==> src/rtl/add_mul_mix_arb.sv <==
// add_mul_mix_arb: two-requester round-robin arbiter feeding one shared adder pair and shift-add multiplier
//   clk, rst_n            : clock, asynchronous active-low reset
//   reqN_valid/ready/ops  : requester N operation handshake, ops = {a, b, c, d} (4 bits each)
//   res_valid/ready       : result handshake
//   res_data, res_id      : ((a+b) mod 16) * ((c+d) mod 16) and the issuing requester
module add_mul_mix_arb #(
    parameter bit RR_INIT = 1'b0
) (
    input  logic        clk,
    input  logic        rst_n,
    input  logic        req0_valid,
    output logic        req0_ready,
    input  logic [15:0] req0_ops,
    input  logic        req1_valid,
    output logic        req1_ready,
    input  logic [15:0] req1_ops,
    output logic        res_valid,
    input  logic        res_ready,
    output logic [7:0]  res_data,
    output logic        res_id
);
    typedef enum logic [1:0] {IDLE, ADD, MUL, DONE} state_e;
    state_e      state_q, state_d;
    logic        ptr_q, id_q, res_id_q;
    logic [15:0] ops_q;
    logic [3:0]  s1_q, s2_q;
    logic [7:0]  acc_q, acc_d, res_data_q;
    logic [1:0]  cnt_q;
    logic        any_v, gnt_id;
    // Pointer only breaks ties; a lone valid requester always wins.
    assign any_v  = req0_valid | req1_valid;
    assign gnt_id = (req0_valid & req1_valid) ? ptr_q : req1_valid;
    assign acc_d  = acc_q + (s2_q[cnt_q] ? ({4'b0, s1_q} << cnt_q) : 8'd0);
    always_ff @(posedge clk or negedge rst_n) begin
        if (!rst_n) state_q <= IDLE;
        else        state_q <= state_d;
    end
    always_comb begin
        state_d = state_q;
        case (state_q)
            IDLE:    state_d = any_v ? ADD : IDLE;
            ADD:     state_d = MUL;
            MUL:     state_d = (cnt_q == 2'd3) ? DONE : MUL;
            DONE:    state_d = res_ready ? IDLE : DONE;
            default: state_d = IDLE;
        endcase
    end
    // Readies are gated by rst_n so they are low for the whole reset pulse, not just after the edge.
    always_comb begin
        req0_ready = rst_n & (state_q == IDLE) & any_v & ~gnt_id;
        req1_ready = rst_n & (state_q == IDLE) & any_v & gnt_id;
        res_valid  = (state_q == DONE);
    end
    always_ff @(posedge clk or negedge rst_n) begin
        if (!rst_n) begin
            ptr_q      <= RR_INIT;
            id_q       <= 1'b0;
            ops_q      <= '0;
            s1_q       <= '0;
            s2_q       <= '0;
            acc_q      <= '0;
            cnt_q      <= '0;
            res_data_q <= '0;
            res_id_q   <= 1'b0;
        end else begin
            if (state_q == IDLE && any_v) begin
                ops_q <= gnt_id ? req1_ops : req0_ops;
                id_q  <= gnt_id;
                ptr_q <= ~gnt_id;
            end
            if (state_q == ADD) begin
                s1_q  <= ops_q[15:12] + ops_q[11:8];
                s2_q  <= ops_q[7:4] + ops_q[3:0];
                acc_q <= '0;
                cnt_q <= '0;
            end
            // Result registers load only on the final multiply step so they hold outside DONE.
            if (state_q == MUL) begin
                acc_q <= acc_d;
                cnt_q <= cnt_q + 2'd1;
                if (cnt_q == 2'd3) begin
                    res_data_q <= acc_d;
                    res_id_q   <= id_q;
                end
            end
        end
    end
    assign res_data = res_data_q;
    assign res_id   = res_id_q;
endmodule

==> config.mk <==
export PLATFORM = asap7
export DESIGN_NAME = add_mul_mix_arb
export DESIGN_NICKNAME = d
export VERILOG_FILES = /design/src/rtl/add_mul_mix_arb.sv
export SDC_FILE = /design/constraint.sdc
export NUM_CORES = 1
export LEC_CHECK = 0
export BUFFER_PORTS_ARGS = -buffer_cell BUFx2_ASAP7_75t_R
export CORE_ASPECT_RATIO = 0.6
export CORE_UTILIZATION = 40
export CORNER = BC
export CTS_CLUSTER_DIAMETER = 15
export DETAILED_ROUTE_END_ITERATION = 6
export GPL_ROUTABILITY_DRIVEN = 0
export SLEW_MARGIN = 5
export SYNTH_ARGS = -nofsm -noshare
export SYNTH_HDL_FRONTEND = slang
export SYNTH_SLANG_ARGS = --single-unit
==> constraint.sdc <==
# times in ps, capacitances in fF
create_clock -name clk -period 250 [get_ports clk]
set_clock_uncertainty 10 [all_clocks]
set_input_delay 12.5 -clock clk [delete_from_list [all_inputs] [get_ports clk]]
set_output_delay 12.5 -clock clk [all_outputs]
set_load 5 [all_outputs]
-- Yosys cells after proc, flatten, opt, wreduce, memory -nomap -nowiden
Cells that the tools add are included.
- flip-flop bits (word level): 47
- output and inout bits: 12
- logic and storage cells: 44
- add/subtract/negate cells: 4
- magnitude comparators: 1
- eq/ne operators: 4
- shift-type cells: 1
- muxes and demuxes: 13
- bitwise gates (word level): 7
- reductions and logical operators: 4
- operator list (operator ; count):
    $mux W8 ; 3
    $mux W16 ; 1
    $add A4 B4 Y4 ; 2
    $add A8 B8 Y8 ; 1
    $pmux W2 S4 ; 1
    $shl A4 B2 Y8 ; 1
    $eq A2 B2 Y1 const B ; 3
    $mux W2 ; 3
    $and A1 B1 Y1 ; 5
    $mux W1 ; 4
    $lt A2 B3 Y1 const B ; 1
    $add A2 B1 Y2 const B ; 1
    $bmux W1 S2 ; 1
    $eq A2 B1 Y1 const B ; 1
    $logic_not A2 Y1 ; 1
    $reduce_and A2 Y1 ; 1
    $reduce_bool A2 Y1 ; 1
    $logic_and A1 B1 Y1 ; 1
    $not A1 Y1 ; 1
    $or A1 B1 Y1 ; 1

-- Logic depth before layout (Yosys ltp)
Gate-level depths: netlist (run 1).
- word-level depth: 5
- mapped depth: 12

-- Least setup slack after synthesis (run 1)
OpenSTA, ideal clock, no wires.
- kind: register to register
- start: register cnt_q[1]
- end: register res_data_q[6] (netlist: res_data[6])
- setup time: 5.9 ps
- data arrival time: 272.8 ps
- path slack: -38.8 ps
- cell stages (with the launch flop): 12
- period minus slack after synthesis: 288.8 ps
- cell sequence: DFFASRHQNx1 -> BUFx12f -> INVx8 -> BUFx12f -> OR4x2 -> AND2x2 -> FAx1 -> MAJx2 -> AO221x1 -> AOI21x1 -> OR3x1 -> OA211x2
- cells in the longest elaborated chain, start to end: 4
- RTL lines (what ; line ; text):
    start: declaration ; 28 ; logic [1:0] cnt_q;
    start signal: assignment ; 80 ; cnt_q <= cnt_q + 2'd1;
    $bmux W1 S2 ; 33 ; assign acc_d = acc_q + (s2_q[cnt_q] ? ({4'b0, s1_q} << cnt_q) : 8'd0);
    $mux W1 (not written as such) ; 33 ;
    $mux W8 ; 33 ;
    $add A8 B8 Y8 ; 33 ;
    end signal: assignment ; 63 ; res_data_q <= '0;
    end signal: assignment ; 82 ; res_data_q <= acc_d;
    end: declaration ; 27 ; logic [7:0] acc_q, acc_d, res_data_q;
Several ways; a longest one is shown, not always the timed one. The select of a mux whose other input is x is not followed.
A chain may end at the register's enable or synchronous reset.

-- Worst setup path in the final report (run 1)
- start: register cnt_q[1]
- end: register acc_q[7]
- cells in the longest elaborated chain, start to end: 5
- RTL lines (what ; line ; text):
    $bmux W1 S2 ; 33 ;
    $mux W1 (not written as such) ; 33 ;
    $mux W8 (*) ; 33 ;
    $add A8 B8 Y8 (*) ; 33 ;
    $mux W8 (*) ; 78 ; if (state_q == MUL) begin
    end signal: assignment ; 61 ; acc_q <= '0;
    end signal: assignment ; 74 ; acc_q <= '0;
    end signal: assignment ; 79 ; acc_q <= acc_d;
    end: declaration ; 27 ;
Every way passes the cells marked *; elsewhere a longest branch is shown, timed or not. The select of a mux whose other input is x is not followed.

==> metrics.md, run 1 <==
| Metric | Value |
|---|---|
| Cell Rows | 31 |
| Leakage | 0.0359 uW |
| Latest clock arrival within the worst-skew pair | 44 ps |
| Final core occ | 0.537 |
| All-layer global routing usage | 0.0752 |
| Final period util | 1.07 |
| CP endpoint | acc_q[7] |
| Crit path max-delay cell type | DFFASRHQNx1 |
| Placed cell areas | 56.6 sq um |
| Routed wire per std cell | 1.67 um |
| DRC errors left | 0 |
| Slew margin rel. | 0.776 |
| First DRT Iteration DRCs | 110 |
| Leading cell type in the layout, fill and taps excluded | BUFx2 |
| Main synth FF type | DFFASRHQNx1 |
| Synth top area share | 0.373 |
| Yosys warnings | 1 |
| Post-route setup slack | -17.8 ps |
| Asr flop ratio synth | 1.00 |
| Final hold vios | 0 |
| Origin of the critical flop-to-flop path | cnt_q[1] |
| Post-Syn Area | 47.7 sq um |
| Cells after synthesis | 340 |
| Max Slew Vio Count | 0 |
| Post-synthesis sequential area ratio | 0.373 |
| FMAX | 3730 MHz |
| Filler cells | 622 |
| Maxcap violations | 0 |
| RSZ-0062 raised after global routing | yes |
| Share of cells above drive strength 1 | 0.468 |
| Post-DP HPWL | 743 um |
| Clk sink count | 47 |
| Pwr/cell area | 37000 nW/um^2 |
| Footprint of the multi-input gates | 25.9 sq um |
| Worst Path Max Fanout | 7 |
| Port Buffers | 48 |
| Power, Total | 2330 uW |
| Yosys cell types | 43 |
| Req. time, crit path | 271 ps |
| TritonCTS clock tree | built |
| Fin area | 63.1 sq um |
| Drt first pass iters | 4 |
| Adder-cell area share of the yosys netlist | 0.0296 |
| Xor and xnor area share after synthesis | 0.0510 |
| Vias/cell | 6.35 |
| Post-Route WL | 998 um |
| Core box area | 118 sq um |
| Reg2reg end | acc_q[7] |
| Pre-CTS setup slack | -19.6 ps |
| Largest cells by area after synthesis | DFFASRHQNx1 (37%), NAND2x1 (6.8%), AOI21x1 (6.1%) |
| CP Launch Type | register |
| Crit path time final | 268 ps |
| Failing checks | setup timing |
| Sequential cell area | 17.8 sq um |
| Nets | 578 |
| Critical path class | register to register |
| Biggest area consumer among synthesized cells | DFFASRHQNx1 |
| Clock Path Buffers | 2 |
| First-pass GRT wire length | 1650 um |
| Peak supply drop | 6990 uV |
| Clk Tree Root Cell | BUFx4 |
| Cell Chain, Critical Path | BUFx6f, BUFx12f, AND2x4, AO21x1, OR3x4, AO33x2, AO21x1, AO21x2, NOR2x1, AO221x2 |
| Outcome | finished with violations |
| CP arrival | 289 ps |
| FF-to-FF setup slack | -18 ps |
| Vias in the first global route | 3557 |
| Setup violators final | 10 |
| Die Span X | 16.1 um |
| Slew @ Worst Pin | 71.8 ps |
| Die area | 168 sq um |
| CP max stage delay | 44 ps |
| Io pins | 49 |
| Die Y | 10.5 um |
| Commonest cells after routing, fill and taps aside | BUFx2 (121), DFFASRHQNx1 (47), TIEHIx1 (47) |
| Critical Path End Type | register |
| Area growth from synthesis to layout | 32.2% |
| Simple-Gate Fraction of Synth Area | 0.197 |
| Critical Path Start | cnt_q[1] |
| Post-route ant nets | 0 |
| Largest net degree at the start of global routing | 34 |
| Total gr overflow | 0 |
| CTS Buf Count | 5 |
| Setup TNS | -135 ps |
| Via Count | 3798 |
| Initial core utilization | 0.406 |
| Largest family of logic cells by synthesized area | compound AO/OA/AOI/OAI gates |
| Number of synthesized register bits | 47 |
| N_diodes | 0 |
| R2R depth | 10 |
| Compound-cell area share of the yosys netlist | 0.262 |
| Post-Synthesis Mean Instance Area | 0.140 sq um |
| Min-delay worst type | primary input to register |
| H-tree lvl count | 2 |
| Hold path cells | 5 |
| Worst-path clk slew | 19 ps |
| CP most frequent cell | AO21x1 |
## routing by layer
metal  global-route usage  wire length (um)
M2                  0.199               461
M3                  0.132               431
M4                 0.0210                73
M5                 0.0164                32
M6                      0                 0
M7                      0                 0
## layout make-up
| class | count | area share |
|---|---|---|
| tie cells | 47 | 0.0326 |
| repair buffers | 163 | 0.205 |
| clock buffers | 6 | 0.00925 |
| well taps | 62 | 0.0287 |
| flip-flops and latches | 47 | 0.282 |
| clock inverters | 1 | 0.00116 |
| inverters | 42 | 0.0307 |
| multi-input cells | 230 | 0.410 |
## synthesized netlist by cell type, types with 4 or more instances
master        n
AND3x1       11
OR4x2         4
INVx1        41
NOR2x1       17
DFFASRHQNx1  47
OA211x2      18
BUFx2        12
XOR2x2        4
AO211x2       6
AND2x2       12
FAx1          5
AO21x1       30
OR3x1         4
AOI21x1      25
AO221x1       4
NAND2x1      37
OA21x2       11
XNOR2x2       9
## flip-flops by register name, summed over array words and instances (netlist names)
name      cells
ptr_q         1
ops_q        16
acc_q         8
res_id        1
s2_q          4
state_q       2
id_q          1
s1_q          4
res_data      8
cnt_q         2
## where the power goes
part	leakage [uW]	switching [uW]	internal (uW)
sequential	0.00554	132	485
combinational	0.0299	733	838
clock	0.000473	90.3	55.6
## worst min-delay path by stage
| stage | end | from |
|---|---|---|
| 6_report | state_q[0] | res_ready |
| 5_1_grt | state_q[0] | res_ready |
| 4_1_cts | state_q[0] | res_ready |
| 3_5_place_dp | state_q[1] | res_ready |
| 3_3_place_gp | state_q[1] | res_ready |
| 2_1_floorplan | acc_q[0] | rst_n |
## through the flow
stage                     instances  hold WS, ps
after global routing            598         1.64
after detailed placement        515         14.1
final                           598         1.94
after floorplan                 386        -14.4
after CTS                       596        0.426
after global placement          515         14.2
## worst max-delay path, delay by kind of cell, from the launching register on
| family | cells | cell delay (ps) |
|---|---|---|
| DFF | 1 | 44 |
| and+or+nand+nor | 3 | 55 |
| buffers and inverters | 2 | 33 |
| AOI/OAI and AO/OA | 5 | 111 |
## what timing repair did
action | 4_1_cts | 5_1_grt
pin swaps | 16 | 8
setup buffers | 3 | 3
endpoints found under the setup margin | 11 | 12
hold buffers | 72 | 0
gates cloned | 0 | 0
resized for setup | 3 | 1
hold endpoints to repair | 41 | 0
## cells by family (layout without fill, tap and decap cells)
family / after synthesis / count (layout)
xor gates and xnor gates: 15 / 15
adders and majority gates: 8 / 8
buffers and inverters: 62 / 212
other: 1 / 47
and+or+nand+nor: 100 / 100
DFF: 47 / 47
AOI/OAI and AO/OA: 107 / 107
Power figures use the tool's default switching activity.
==> run 2, diff against run 1 <==
- CORE_UTILIZATION: 40 -> 50
- PLACE_DENSITY: unset -> 0.75
==> run 2 against run 1 <==
  * The flow still finishes with violations (setup timing)
  * Critical path type unchanged
  * Maximum frequency down 0.51%
  * Critical path depth stayed put
  * Critical endpoint is now acc_q[4]
  * Clock-buffer cell count up 1
  * Largest cell class unchanged
==> metrics.md, run 2 (synthesis gave the netlist of run 1 again) <==
| Metric | Value |
|---|---|
| Latest clock arrival within the worst-skew pair | 45 ps (was 44 ps) |
| N_diodes | 0 (unchanged) |
| Crit path time final | 269 ps (was 268 ps) |
| Die area | 140 sq um (was 168 sq um) |
| First-pass GRT wire length | 1700 um (was 1650 um) |
| Post-route ant nets | 0 (unchanged) |
| Worst-path clk slew | 21 ps (was 19 ps) |
| Post-Route WL | 1070 um (was 998 um) |
| Post-DP HPWL | 741 um (was 743 um) |
| Cell Rows | 27 (was 31) |
| Min-delay worst type | primary input to register (unchanged) |
| Slew margin rel. | 0.654 (was 0.776) |
| Die Span X | 14.6 um (was 16.1 um) |
| Area growth from synthesis to layout | 32.3% (was 32.2%) |
| Drt first pass iters | 2 (was 4) |
| Setup violators final | 10 (unchanged) |
| Critical path class | register to register (unchanged) |
| Clk Tree Root Cell | BUFx4 (unchanged) |
| CP most frequent cell | AO21x1 (unchanged) |
| Final period util | 1.08 (was 1.07) |
| Cell Chain, Critical Path | BUFx6f, INVx8, OR4x1, AND2x4, FAx1, MAJx2, AO221x1, XOR2x2, AO21x1, AO21x1 (was BUFx6f, BUFx12f, AND2x4, AO21x1, OR3x4, AO33x2, AO21x1, AO21x2, NOR2x1, AO221x2) |
| Final hold vios | 0 (unchanged) |
| Final core occ | 0.688 (was 0.537) |
| Pre-CTS setup slack | -19.6 ps (about the same) |
| H-tree lvl count | 2 (unchanged) |
| Critical Path End Type | register (unchanged) |
| Via Count | 3964 (was 3798) |
| DRC errors left | 0 (unchanged) |
| Crit path max-delay cell type | DFFASRHQNx1 (unchanged) |
| Total gr overflow | 0 (unchanged) |
| CP Launch Type | register (unchanged) |
| Core box area | 91.7 sq um (was 118 sq um) |
| Routed wire per std cell | 1.80 um (was 1.67 um) |
| Leading cell type in the layout, fill and taps excluded | BUFx2 (unchanged) |
| CTS Buf Count | 5 (unchanged) |
| TritonCTS clock tree | built (unchanged) |
| CP max stage delay | 45 ps (was 44 ps) |
| Slew @ Worst Pin | 111 ps (was 71.8 ps) |
| Routed M3 length | 523 um (was 431 um) |
| Vias/cell | 6.68 (was 6.35) |
| Port Buffers | 48 (unchanged) |
| Failing checks | setup timing (unchanged) |
| Io pins | 49 (unchanged) |
| Clk sink count | 47 (unchanged) |
| CP arrival | 290 ps (was 289 ps) |
| FMAX | 3710 MHz (was 3730 MHz) |
| Share of cells above drive strength 1 | 0.471 (was 0.468) |
| Maxcap violations | 0 (unchanged) |
| Buf/Inv on CP | 2 (unchanged) |
| WL M4 | 132 um (was 73 um) |
| Worst Path Max Fanout | 4 (was 7) |
| RSZ-0062 raised after global routing | yes (unchanged) |
| Die Y | 9.57 um (was 10.5 um) |
| Vias in the first global route | 3703 (was 3557) |
| Filler cells | 439 (was 622) |
| Nets | 580 (was 578) |
| Leakage | 0.0360 uW (was 0.0359 uW) |
| Outcome | finished with violations (unchanged) |
| Delay-heaviest family, CP | compound AO/OA/AOI/OAI gates (unchanged) |
| Pwr/cell area | 37700 nW/um^2 (was 37000 nW/um^2) |
| Peak supply drop | 8530 uV (was 6990 uV) |
| Req. time, crit path | 271 ps (about the same) |
| Clock Path Buffers | 2 (unchanged) |
| All-layer global routing usage | 0.0960 (was 0.0752) |
| Largest register by flop count | ops_q (unchanged) |
| Largest net degree at the start of global routing | 45 (was 34) |
| Power, Total | 2380 uW (was 2330 uW) |
| Initial core utilization | 0.520 (was 0.406) |
| First DRT Iteration DRCs | 90 (was 110) |
| Max Slew Vio Count | 0 (unchanged) |
| Post-route setup slack | -19.2 ps (was -17.8 ps) |
| Commonest cells after routing, fill and taps aside | BUFx2 (123), DFFASRHQNx1 (47), TIEHIx1 (47) (was BUFx2 (121), DFFASRHQNx1 (47), TIEHIx1 (47)) |
| M2 WL | 390 um (was 461 um) |
| Number of flip-flops in the largest register | 16 (unchanged) |
[run 2: changes by cell type in the layout (fill, tap and decap cells not counted)]
cell	before	now
INVx3	1	0
INVx4	0	1
BUFx2	121	123
BUFx6f	4	2
BUFx3	38	40
BUFx12	0	1
[run 2: through the flow]
| stage | area [sq um] | instances | TNS (ps) | hold slack, ps |
|---|---|---|---|---|
| 2_1_floorplan | 49.8 | 386 | -139 | -14.4 |
| 3_5_place_dp | 56.2 | 507 | -150 | 6.06 |
| 3_3_place_gp | 56.2 | 507 | -120 | 5.96 |
| 5_1_grt | 63.1 | 593 | -218 | 0.150 |
| 4_1_cts | 63.0 | 592 | -155 | 0.149 |
| 6_report | 63.1 | 593 | -148 | 0.680 |
[run 2: timing repair]
action                                  CTS  global route
endpoints found under the setup margin   11            12
hold endpoints to repair                 67             0
setup buffers                             3             2
hold buffers                             74             0
resized for setup                         4             0
pin swaps                                18             9
[run 2: worst paths after layout]
path,depth (start not counted),slack [ps],endpoint,startpoint
max,10,-19,acc_q[4],cnt_q[1]
min,5,0.7,state_q[0],res_ready
max reg2reg,10,-19,acc_q[4],cnt_q[1]
min reg2reg,2,38,res_data[1],res_data[1]
max in group asynchronous,5,177,s1_q[0],rst_n
min in group asynchronous,5,1,ops_q[13],rst_n
[run 2: layout make-up]
class | count | area [sq um] | share of cell area
Multi-Input combinational cell | 230 | 25.9 | 0.410
Sequential cell | 47 | 17.8 | 0.282
Timing Repair Buffer | 165 | 12.9 | 0.205
Tie cell | 47 | 2.06 | 0.0326
Inverter | 42 | 1.94 | 0.0307
Tap cell | 54 | 1.57 | 0.0249
Clock buffer | 7 | 0.816 | 0.0129
Clock inverter | 1 | 0.0875 | 0.00139
[run 2: worst register-to-register path, delay by kind of cell, from the launching register on]
family	cells	stage delay, ps
AOI/OAI and AO/OA	3	54
adders and majority gates	2	51
and+or+nand+nor	2	45
DFF	1	45
xor gates and xnor gates	1	29
buffers and inverters	2	24
[run 2: per-layer routing]
| metal | up-vias | share of wire | track usage |
|---|---|---|---|
| M2 | 2135 | 0.36 | 0.222 |
| M7 | - | 0 | 0 |
| M1 | 1485 | - | - |
| M6 | 0 | 0 | 0 |
| M4 | 33 | 0.12 | 0.0321 |
| M5 | 0 | 0.022 | 0.0134 |
| M3 | 311 | 0.49 | 0.198 |
[run 2: where the power goes]
group | switching [uW] | internal (uW) | leakage, uW
registers | 134 | 485 | 0.00554
logic | 743 | 840 | 0.0298
clock network | 96.6 | 82.8 | 0.000718
==> run 3, diff against run 2 <==
- PLACE_DENSITY: 0.75 -> unset
- PLACE_DENSITY_LB_ADDON: unset -> 0.05
- clock period: 250 -> 242 ps (I/O delays scaled with it)
==> run 3 against run 2 <==
  * The run still ends with setup timing unresolved
  * Clock-buffer cell count did not move
  * Register-to-register slack got worse by 8 ps
  * Hold slack improved by 3.7 ps
  * Largest cell class unchanged
  * Highest routed layer unchanged
==> metrics.md, run 3 (synthesis gave the netlist of run 1 again) <==
| Metric | Value |
|---|---|
| Outcome | finished with violations (unchanged) |
| Failing checks | setup timing (unchanged) |
| Die Span X | 14.6 um (unchanged) |
| Hold_ws | 4.39 ps (was 0.680 ps) |
| Nets | 577 (was 580) |
| Via Count | 3885 (was 3964) |
| Share of cells above drive strength 1 | 0.468 (was 0.471) |
| Cell Rows | 27 (unchanged) |
| First-pass GRT wire length | 1640 um (was 1700 um) |
| Critical path class | register to register (unchanged) |
| Die area | 140 sq um (unchanged) |
| TritonCTS clock tree | built (unchanged) |
| Slew @ Worst Pin | 114 ps (was 111 ps) |
| Final period util | 1.11 (was 1.08) |
| FMAX | 3710 MHz (about the same) |
| Largest register by flop count | ops_q (unchanged) |
| Post-DP HPWL | 726 um (was 741 um) |
| Number of flip-flops in the largest register | 16 (unchanged) |
| Clk sink count | 47 (unchanged) |
| M4 usage in global routing | 0.0255 (was 0.0321) |
| Crit path max-delay cell type | DFFASRHQNx1 (unchanged) |
| Final Non-Filler Cells | 590 (was 593) |
| Port Buffers | 48 (unchanged) |
| Core box area | 91.7 sq um (unchanged) |
| RSZ-0062 raised after global routing | yes (unchanged) |
| Slew margin rel. | 0.644 (was 0.654) |
| Latest clock arrival within the worst-skew pair | 44 ps (was 45 ps) |
| WL M4 | 106 um (was 132 um) |
| Placed cell areas | 56.3 sq um (was 56.2 sq um) |
| Commonest cells after routing, fill and taps aside | BUFx2 (121), DFFASRHQNx1 (47), TIEHIx1 (47) (was BUFx2 (123), DFFASRHQNx1 (47), TIEHIx1 (47)) |
| Post-route setup slack | -27.2 ps (was -19.2 ps) |
| M3 GRT Util | 0.168 (was 0.198) |
| Pre-CTS setup slack | -28.7 ps (was -19.6 ps) |
| H-tree lvl count | 2 (unchanged) |
| Critical Path End Type | register (unchanged) |
| Routed M3 length | 438 um (was 523 um) |
| Min-delay worst type | primary input to async pin (was primary input to register) |
| Worst-path clk slew | 20 ps (was 21 ps) |
| CP max stage delay | 44 ps (was 45 ps) |
| M2 Track Usage GR | 0.235 (was 0.222) |
| First DRT Iteration DRCs | 141 (was 90) |
| Setup violators final | 12 (was 10) |
| Area growth from synthesis to layout | 31.7% (was 32.3%) |
| Vias in the first global route | 3494 (was 3703) |
| Vias/cell | 6.58 (was 6.68) |
| Leading cell type in the layout, fill and taps excluded | BUFx2 (unchanged) |
| Io pins | 49 (unchanged) |
| Die Y | 9.57 um (unchanged) |
| CP arrival | 289 ps (was 290 ps) |
| CP Launch Type | register (unchanged) |
| Inst Count DP | 506 (was 507) |
| Worst Path Max Fanout | 5 (was 4) |
| Peak supply drop | 9650 uV (was 8530 uV) |
| All-layer global routing usage | 0.0920 (was 0.0960) |
| Leakage | 0.0359 uW (was 0.0360 uW) |
| Clock Path Buffers | 2 (unchanged) |
| Routed wire per std cell | 1.69 um (was 1.80 um) |
| Layer with the highest usage | M2 (unchanged) |
| Crit path time final | 269 ps (about the same) |
| M2 WL | 416 um (was 390 um) |
| Cell Chain, Critical Path | BUFx6f, BUFx6f, AND2x4, AO21x1, OR3x4, AO33x2, AO21x1, AO21x2, NOR2x1, AO221x2 (was BUFx6f, INVx8, OR4x1, AND2x4, FAx1, MAJx2, AO221x1, XOR2x2, AO21x1, AO21x1) |
| DRC errors left | 0 (unchanged) |
| Maxcap violations | 0 (unchanged) |
| CTS Buf Count | 5 (unchanged) |
| Req. time, crit path | 262 ps (was 271 ps) |
| Max Slew Vio Count | 0 (unchanged) |
| FF-to-FF setup slack | -27 ps (was -19 ps) |
| Initial core utilization | 0.520 (unchanged) |
| N_diodes | 0 (unchanged) |
| Total gr overflow | 0 (unchanged) |
| Drt first pass iters | 4 (was 2) |
| Pwr/cell area | 38800 nW/um^2 (was 37700 nW/um^2) |
| Post-Route WL | 1000 um (was 1070 um) |
| Final hold vios | 0 (unchanged) |
| Largest net degree at the start of global routing | 44 (was 45) |
| Clk Tree Root Cell | BUFx4 (unchanged) |
| Post-route ant nets | 0 (unchanged) |
| Fin area | 62.8 sq um (was 63.1 sq um) |
run 3: cell count changes in the layout (fill, tap and decap cells not counted), sizes merged:
cell / change
BUF: -3
run 3: through the flow:
stage                      util  power, uW  TNS (ps)
after floorplan               -       1860      -234
after global placement    0.613       2120      -219
after detailed placement  0.613       2130      -250
after CTS                 0.684       2430      -234
after global routing      0.685       2520      -305
final                     0.685       2440      -249
run 3: power breakdown:
part           total [uW]  switching, uW  internal [uW]
sequential            642            142            501
clock                 184           98.5           85.5
combinational        1610            757            855
total                2440            997           1440
run 3: final timing paths:
| path | cells past startpoint | startpoint | endpoint |
|---|---|---|---|
| worst min-delay path | 5 | rst_n | res_id |
| worst min register to register | 3 | res_data[5] | res_data[5] |
| min in group clk | 6 | req0_ops[7] | ops_q[7] |
| worst max-delay path | 10 | cnt_q[1] | acc_q[7] |
| worst max register to register | 10 | cnt_q[1] | acc_q[7] |
| max in group asynchronous | 5 | rst_n | acc_q[5] |
run 3: metal layers:
metal | share of wire | up-vias
M4 | 0.11 | 43
M2 | 0.42 | 2127
M3 | 0.44 | 235
M5 | 0.038 | 0
M1 | - | 1480
M6 | 0 | 0
M7 | 0 | -
run 3: worst max-delay path: cells and delay by family (launching register included):
kind / cells / cell delay (ps)
compound gates: 5 / 112
buf+inv: 2 / 32
flops: 1 / 44
simple gates: 3 / 55
run 3: area by class of cell:
class,count,area [sq um]
Timing Repair Buffer,162,12.7
Multi-Input combinational cell,230,25.8
Tap cell,54,1.57
Inverter,42,1.94
Fill cell,468,28.9
Sequential cell,47,17.8
Clock inverter,1,0.0875
Tie cell,47,2.06
Clock buffer,7,0.816
run 3: what timing repair did:
item,in CTS,in global routing
pin swaps,15,7
setup endpoints to repair,12,12
endpoints found under the hold margin,50,0
gates resized for setup,2,0
cloned,0,0
setup buffers,4,1
hold buffers,72,0
